--- config.mk ---
export PLATFORM = ihp-sg13g2
export DESIGN_NAME = uart_rx
export DESIGN_NICKNAME = d
export VERILOG_FILES = /design/src/rtl/uart_rx.sv
export SDC_FILE = /design/constraint.sdc
export NUM_CORES = 1
export LEC_CHECK = 0
export BUFFER_PORTS_ARGS = -buffer_cell sg13g2_buf_2
export CAP_MARGIN = 20
export CORE_MARGIN = 30
export CORE_UTILIZATION = 31
export DETAILED_ROUTE_END_ITERATION = 12
export PLACE_DENSITY = 0.6
export SYNTH_ARGS = -nofsm -noshare
export SYNTH_HDL_FRONTEND = slang
export SYNTH_SLANG_ARGS = --single-unit
export TNS_END_PERCENT = 100
--- constraint.sdc ---
create_clock -name clk -period 1.08 [get_ports clk]
set_clock_uncertainty 0.1 [all_clocks]
set_input_delay 0.108 -clock clk [delete_from_list [all_inputs] [get_ports clk]]
set_output_delay 0.108 -clock clk [all_outputs]
set_load 0.02 [all_outputs]
--- src/rtl/uart_rx.sv ---
// -----------------------------------------------------------------------------
// uart_rx: serial UART receiver, 1 start / DATA_BITS data (LSB first) / 1 stop.
//
// The RX line is synchronised through two flops. A start bit is confirmed at
// its centre, each data bit is sampled at its centre, and the stop bit is
// checked before the byte is released.
//
// Optional build macro UART_RX_PARITY_EN: inserts an even-parity bit between
// the data bits and the stop bit. A parity mismatch ends the frame with
// frame_err instead of valid.
//
// Ports:
//   clk        system clock, rising edge
//   reset      asynchronous reset, active low
//   RX         serial input, idle high, asynchronous to clk
//   data       last correctly received byte
//   valid      one-cycle pulse when data is updated
//   frame_err  one-cycle pulse on a bad stop bit (or bad parity)
//   busy       high while a frame is in progress (state other than IDLE)
// -----------------------------------------------------------------------------
module uart_rx #(
    parameter int CLKS_PER_BIT = 16,  // even, >= 4
    parameter int DATA_BITS    = 8    // 5..8
) (
    input  logic                 clk,
    input  logic                 reset,
    input  logic                 RX,
    output logic [DATA_BITS-1:0] data,
    output logic                 valid,
    output logic                 frame_err,
    output logic                 busy
);

    localparam int HALF  = CLKS_PER_BIT / 2;
    localparam int CNT_W = $clog2(CLKS_PER_BIT);
    localparam int IDX_W = $clog2(DATA_BITS);

    localparam logic [CNT_W-1:0] CNT_HALF = CNT_W'(HALF - 1);
    localparam logic [CNT_W-1:0] CNT_LAST = CNT_W'(CLKS_PER_BIT - 1);
    localparam logic [IDX_W-1:0] IDX_LAST = IDX_W'(DATA_BITS - 1);

    typedef enum logic [2:0] {
        S_IDLE,
        S_START,
        S_DATA,
        S_PARITY,
        S_STOP,
        S_BREAK
    } state_t;

    state_t               state;
    state_t               state_next;
    logic                 sync1;
    logic                 rx_s;
    logic [CNT_W-1:0]     cnt;
    logic [IDX_W-1:0]     bit_idx;
    logic [DATA_BITS-1:0] shift_reg;
    logic                 parity_bad;
    logic                 half_tick;
    logic                 bit_tick;
    logic                 frame_ok;
    logic                 frame_bad;

    assign half_tick = (cnt == CNT_HALF);
    assign bit_tick  = (cnt == CNT_LAST);

    // Two-flop synchroniser; resets to the idle-high line level so that reset
    // release never looks like a start edge.
    // NOTE: sequential logic uses non-blocking assignments so every flop
    // samples the pre-edge value of its neighbours, as real hardware does.
    always_ff @(posedge clk or negedge reset) begin
        if (!reset) begin
            sync1 <= 1'b1;
            rx_s  <= 1'b1;
        end else begin
            sync1 <= RX;
            rx_s  <= sync1;
        end
    end

    // State register.
    always_ff @(posedge clk or negedge reset) begin
        if (!reset) state <= S_IDLE;
        else        state <= state_next;
    end

    // Next-state logic.
    // NOTE: every combinational output gets a default first, so no path can
    // leave it unassigned and infer a latch.
    always_comb begin
        state_next = state;
        unique case (state)
            S_IDLE:  if (!rx_s) state_next = S_START;
            // A start bit that is gone by its centre is a glitch.
            S_START: if (half_tick) state_next = rx_s ? S_IDLE : S_DATA;
            S_DATA: begin
                if (bit_tick && bit_idx == IDX_LAST) begin
`ifdef UART_RX_PARITY_EN
                    state_next = S_PARITY;
`else
                    state_next = S_STOP;
`endif
                end
            end
            S_PARITY: if (bit_tick) state_next = S_STOP;
            // A low stop bit may be a held-low (break) line: wait for it to
            // return high rather than decoding endless 0x00 frames.
            S_STOP:  if (bit_tick) state_next = rx_s ? S_IDLE : S_BREAK;
            S_BREAK: if (rx_s) state_next = S_IDLE;
            default: state_next = S_IDLE;
        endcase
    end

    // Output logic: frame verdict at the stop sample, plus busy.
    always_comb begin
        frame_ok  = 1'b0;
        frame_bad = 1'b0;
        busy      = (state != S_IDLE);
        if (state == S_STOP && bit_tick) begin
            if (rx_s && !parity_bad) frame_ok  = 1'b1;
            else                     frame_bad = 1'b1;
        end
    end

    // Datapath: bit timing, data capture and registered output pulses.
    always_ff @(posedge clk or negedge reset) begin
        if (!reset) begin
            cnt       <= '0;
            bit_idx   <= '0;
            shift_reg <= '0;
            data      <= '0;
            valid     <= 1'b0;
            frame_err <= 1'b0;
        end else begin
            valid     <= frame_ok;
            frame_err <= frame_bad;
            if (frame_ok) data <= shift_reg;

            // The counter restarts on every state change and after each data
            // sample; it is held at zero while waiting on the line level.
            if (state_next != state || state == S_IDLE || state == S_BREAK ||
                (state == S_DATA && bit_tick)) begin
                cnt <= '0;
            end else begin
                cnt <= cnt + 1'b1;
            end

            if (state == S_START) begin
                bit_idx <= '0;
            end else if (state == S_DATA && bit_tick) begin
                shift_reg[bit_idx] <= rx_s;
                bit_idx            <= bit_idx + 1'b1;
            end
        end
    end

`ifdef UART_RX_PARITY_EN
    // Even parity: data bits XOR parity bit must be zero.
    always_ff @(posedge clk or negedge reset) begin
        if (!reset) begin
            parity_bad <= 1'b0;
        end else if (state == S_PARITY && bit_tick) begin
            parity_bad <= (^shift_reg) ^ rx_s;
        end
    end
`else
    assign parity_bad = 1'b0;
`endif

endmodule

==> summary.txt, run 1 <==
Status - finished with violations
Failing checks - setup timing
Ports - 14
CP Buf/Inv Count - 1
Num rows - 23
Drt pass-1 iters - 4
Share of layout cells above drive strength 1 - 23.3%
Tapcells - 0
Final Setup Violations - 3
Syn Nets - 113
#FFs+latches synth - 30
RePlAce Congestion - 0.487
Layout area overhead - 23.4%
RSZ-0062 raised after global routing - yes
Max-fanout violation count - 0
Layout Utilization - 38.9%
Clock Root Buffer - buf_4
Post-DP HPWL - 2750 um
Final Hold Viols - 0
IO buf count - 13
Final WL - 3700 um
Fin nets - 162
Gate Count Post-Synth - 110
Top Family by Delay on Critical Path - simple AND/OR/NAND/NOR gates
Post-Layout Inst Area - 2940 sq um
Htree depth - 3
Worst hold path class - in2async
Vias in the first global route - 990
Die area - 21800 sq um
DRT antenna net count - 0
Die Y - 148 um
Crit path DAT - 1.10 ns
Setup WS post-layout - -0.0184 ns
CP Launch Type - flop
Required time worst endpoint - 1.09 ns
Initial antenna violation count - 0
1st-iter DRT viols - 31
Core region area - 7550 sq um
Crit-path max FO - 5
Lkg Pwr - 0.302 uW
Avg Vias per Cell - 5.64
Relative slew slack - 91.5%
Number of max-cap violations - 0
Pre-CTS setup slack - -0.0143 ns
Mapped Area - 2380 sq um
Clock buffer depth - 2
Crit path kind - reg2reg
Max frequency - 910 MHz
First-pass GRT wire length - 5710 um
Minimum clock period - 1.10 ns
Largest net degree at the start of global routing - 9
Distinct cell type count after synthesis - 24
Max Slew Vio Count - 0
Worst setup EP type - flop
Worst path cell trace - nand4_1, buf_1, nor4_2, nand3_1, mux2_1
Clk slew on worst S/H paths - 0.04 ns
GR Overflow Total - 0
Worst skew pair latency - 0.22 ns
CTS tree - built
Crit share post-route - 102%
P per Cell Area - 954 nW/um^2
Placed Area - 2710 sq um
Sequential area share after synthesis - 61.8%
WL/cell - 22.7 um
Clk sinks - 30
Initial core utilization - 31.5%
Design Power - 2800 uW
Worst IR Drop VDD - 16.8 mV
N_diodes - 0
Yosys warnings - 1
Crit-path max cell delay - 0.19 ns
Number of remaining DRC errors - 0
GRT Util Overall - 2.45%
CP max-delay cell - dfrbpq_2
CTS buffer count - 9
Worst-margin pin slew - 0.214 ns
Via count - 919
Average size of a mapped cell - 21.6 sq um
Die X - 148 um
## timing repair
action	in CTS	in global routing
endpoints found under the setup margin	6	19
resized for setup	0	4
setup buffers	1	1
hold buffers	1	0
hold endpoints to repair	1	0
pin swaps	2	3
## cell families (layout without fill, tap and decap cells)
group,Yosys count,count (layout),synth area share [%]
compound gates,12,12,4.65
xor+xnor,6,6,3.66
simple gates,37,37,15.3
buf+inv,9,62,2.44
mux,16,16,12.2
flops,30,30,61.8
## placed cells by master (no fill, tap or decap)
| master | count |
|---|---|
| a21oi_1 | 5 |
| mux2_1 | 16 |
| nor2_2 | 2 |
| nor2_1 | 1 |
| dlygate4sd3_1 | 1 |
| xnor2_1 | 4 |
| nand2_1 | 2 |
| nor3_2 | 3 |
| o21ai_1 | 6 |
| or2_2 | 1 |
| buf_2 | 14 |
| nor4_1 | 2 |
| and2_1 | 2 |
| nand3_1 | 6 |
| nor4_2 | 1 |
| buf_4 | 10 |
| nor2b_2 | 1 |
| nor3_1 | 2 |
| nor2b_1 | 4 |
| dfrbpq_2 | 4 |
| dfrbpq_1 | 26 |
| a22oi_1 | 1 |
| nand3b_1 | 1 |
| nand4_1 | 2 |
| buf_1 | 27 |
| xor2_1 | 2 |
| or2_1 | 1 |
| buf_8 | 2 |
| inv_1 | 8 |
| nand2b_1 | 4 |
| and4_1 | 2 |
## path summary, 6_finish.rpt
kind,start,endpoint,slack [ns],cells after the start
setup / recovery,cnt[1]$_DFF_PN0_,shift_reg[4]$_DFFE_PN0P_,-0.02,5
max in group asynchronous,reset,data[0]$_DFFE_PN0P_,0.56,2
hold / removal,reset,shift_reg[4]$_DFFE_PN0P_,0.03,1
min in group clk,sync1$_DFF_PN1_,rx_s$_DFF_PN1_,0.10,0
hold reg to reg,sync1$_DFF_PN1_,rx_s$_DFF_PN1_,0.10,0
setup reg to reg,cnt[1]$_DFF_PN0_,shift_reg[4]$_DFFE_PN0P_,-0.02,5
## cell type report
type	count	area, sq um
clock inverter	2	10.9
fill	469	4620
timing repair buffer	41	372
clock buffer	13	160
sequential	30	1480
multi-input combinational	71	884
inverter	6	32.7
## routing by layer
layer	up-vias	routed length (um)	GRT usage (%)
Metal1	510	-	-
Metal2	399	2000	5.65
Metal3	10	1680	4.28
Metal4	0	24	0
Metal5	-	0	0
## cell usage after synthesis
library cell / instances / area [sq um]
dfrbpq_1: 30 / 1470
mux2_1: 16 / 290
inv_1: 6 / 32.7
nand3_1: 6 / 54.4
o21ai_1: 6 / 54.4
a21oi_1: 5 / 45.4
nor2b_1: 5 / 45.4
nor3_1: 5 / 45.4
nand2b_1: 4 / 36.3
xnor2_1: 4 / 58.1
nor2_1: 3 / 21.8
and2_1: 2 / 18.1
and4_1: 2 / 29.0
buf_2: 2 / 18.1
nand2_1: 2 / 14.5
nand4_1: 2 / 21.8
nor4_1: 2 / 21.8
xor2_1: 2 / 29.0
a22oi_1: 1 / 10.8
buf_1: 1 / 7.26
nand3b_1: 1 / 12.7
nor4_2: 1 / 21.8
or2_1: 1 / 9.07
or2_2: 1 / 10.9
## stage by stage
stage,std cells,hold WS (ns),setup TNS [ns]
global placement,145,0.0860,-0.00263
finish,163,0.0320,-0.0332
detailed placement,145,0.0888,-0.0327
global route,163,0.0231,-0.903
floorplan,110,0.0588,-0.363
CTS,162,0.0347,-0.0370
## where the power goes
part / internal, uW / switching (uW) / total [uW]
clock: 351 / 273 / 625
sequential: 1660 / 49.4 / 1710
combinational: 216 / 245 / 461
total: 2230 / 568 / 2800
Power figures use the tool's default switching activity.
==> inputs of run 2 (changes only) <==
--- a/config.mk
+++ b/config.mk
@@ -5,7 +5,7 @@
 export SDC_FILE = /design/constraint.sdc
 export NUM_CORES = 1
 export LEC_CHECK = 0
-export BUFFER_PORTS_ARGS = -buffer_cell sg13g2_buf_2
+export BUFFER_PORTS_ARGS = -buffer_cell sg13g2_buf_1
 export CAP_MARGIN = 20
 export CORE_MARGIN = 30
 export CORE_UTILIZATION = 31
==> summary.txt, run 2 (synthesized netlist as in run 1, its figures left out) <==
Htree depth - 3
Fin nets - 167
Required time worst endpoint - 1.08 ns
Vias in the first global route - 943
Final WL - 3830 um
P per Cell Area - 945 nW/um^2
Die X - 148 um
Initial antenna violation count - 0
GR Overflow Total - 0
CP max-delay cell - dfrbpq_2
Final cell count without fillers - 168
Initial core utilization - 31.5%
Leading cell type in the layout, fill and taps excluded - buf_1
RePlAce Congestion - 0.488
Fin Hold WS - 0.0934 ns
Crit path DAT - 1.12 ns
HP Start - sync1$_DFF_PN1_
Setup WS post-layout - -0.0404 ns
Ports - 14
Lkg Pwr - 0.301 uW
Largest net degree at the start of global routing - 9
Worst hold path class - reg2reg
CTS tree - built
Status - finished with violations
GRT Util Overall - 2.50%
Worst-margin pin slew - 0.220 ns
Clk sinks - 30
CP Launch Point - cnt[1]$_DFF_PN0_
Tapcells - 0
Crit-path max FO - 5
Placed Cells - 144
Top Family by Delay on Critical Path - simple AND/OR/NAND/NOR gates
Flop2flop setup slack - -0.04 ns
Crit share post-route - 104%
Core region area - 7550 sq um
Setup TNS - -0.202 ns
Clock Root Buffer - buf_4
Worst IR Drop VDD - 7.54 mV
Post-Layout Inst Area - 2970 sq um
Layout area overhead - 24.7%
Minimum clock period - 1.12 ns
Final Setup Violations - 14
WL/cell - 22.8 um
Max Slew Vio Count - 0
Highest-count cells in the layout ignoring fill and taps - 43 x buf_1, 25 x dfrbpq_1, 16 x mux2_1, 10 x buf_4, 7 x inv_1
Die Y - 148 um
Via count - 935
N_diodes - 0
CP Buf/Inv Count - 1
DRT antenna net count - 0
RSZ-0062 raised after global routing - yes
Worst path cell trace - nand4_1, buf_2, nor4_2, nand3_1, mux2_1
Worst R2R Start - cnt[1]$_DFF_PN0_
Number of remaining DRC errors - 0
Worst setup EP type - flop
Num rows - 23
Failing checks - setup timing
Worst skew pair latency - 0.22 ns
CP Launch Type - flop
Crit path kind - reg2reg
Relative slew slack - 91.2%
Avg Vias per Cell - 5.57
Clk slew on worst S/H paths - 0.04 ns
Placed Area - 2680 sq um
Crit-path max cell delay - 0.19 ns
Number of max-cap violations - 0
Drt pass-1 iters - 4
Layout Utilization - 39.3%
CTS buffer count - 9
Clock buffer depth - 2
IO buf count - 13
Share of layout cells above drive strength 1 - 17.9%
Die area - 21800 sq um
Max-fanout violation count - 0
First-pass GRT wire length - 5780 um
1st-iter DRT viols - 14
Fill count - 470
Post-DP HPWL - 2730 um
Max frequency - 893 MHz
Final Hold Viols - 0
## run 2: changes by cell type in the layout (fill, tap and decap cells not counted)
cell	delta
dfrbpq_2	+1
buf_1	+16
nor4_2	+1
dfrbpq_1	-1
inv_1	-1
inv_2	+1
nor4_1	-1
buf_2	-11
## run 2: cell type report
type,instances,area (sq um),area share (%)
inverter,6,34.5,1.16
multi-input combinational,71,894,30.2
clock inverter,2,10.9,0.367
sequential,30,1480,49.8
clock buffer,13,160,5.38
timing repair buffer,46,388,13.1
## run 2: power by group
| group | internal [uW] | switching [uW] | total, uW |
|---|---|---|---|
| Clock | 351 | 267 | 618 |
| Combinational | 216 | 236 | 452 |
| Sequential | 1670 | 64.0 | 1730 |
## run 2: path summary, 6_finish.rpt
| check | end | cells after the start |
|---|---|---|
| worst max register to register | shift_reg[0]$_DFFE_PN0P_ | 5 |
| min in group asynchronous | shift_reg[5]$_DFFE_PN0P_ | 2 |
| worst min register to register | rx_s$_DFF_PN1_ | 0 |
| worst max-delay path | shift_reg[0]$_DFFE_PN0P_ | 5 |
| max in group asynchronous | data[4]$_DFFE_PN0P_ | 2 |
| worst min-delay path | rx_s$_DFF_PN1_ | 0 |
## run 2: routing by layer
layer   GRT usage (%)  routed length, um  up-vias
Metal4              0                 15        0
Metal2           6.27               2160      410
Metal1              -                  -      521
Metal3           3.99               1660        4
Metal5              0                  0        -
## run 2: timing repair
action | 4_1_cts | 5_1_grt
gates resized for setup | 3 | 6
setup buffers | 4 | 4
hold buffers | 1 | 0
setup endpoints to repair | 7 | 19
endpoints found under the hold margin | 1 | 0
pin swaps | 4 | 4
## run 2: per-stage QoR
stage | total power [uW] | worst slack (ns)
final | 2800 | -0.0404
after CTS | 2800 | -0.0417
after detailed placement | 2160 | -0.0347
after global placement | 2140 | -0.00264
after global routing | 2920 | -0.111
after floorplan | 2010 | -0.0385
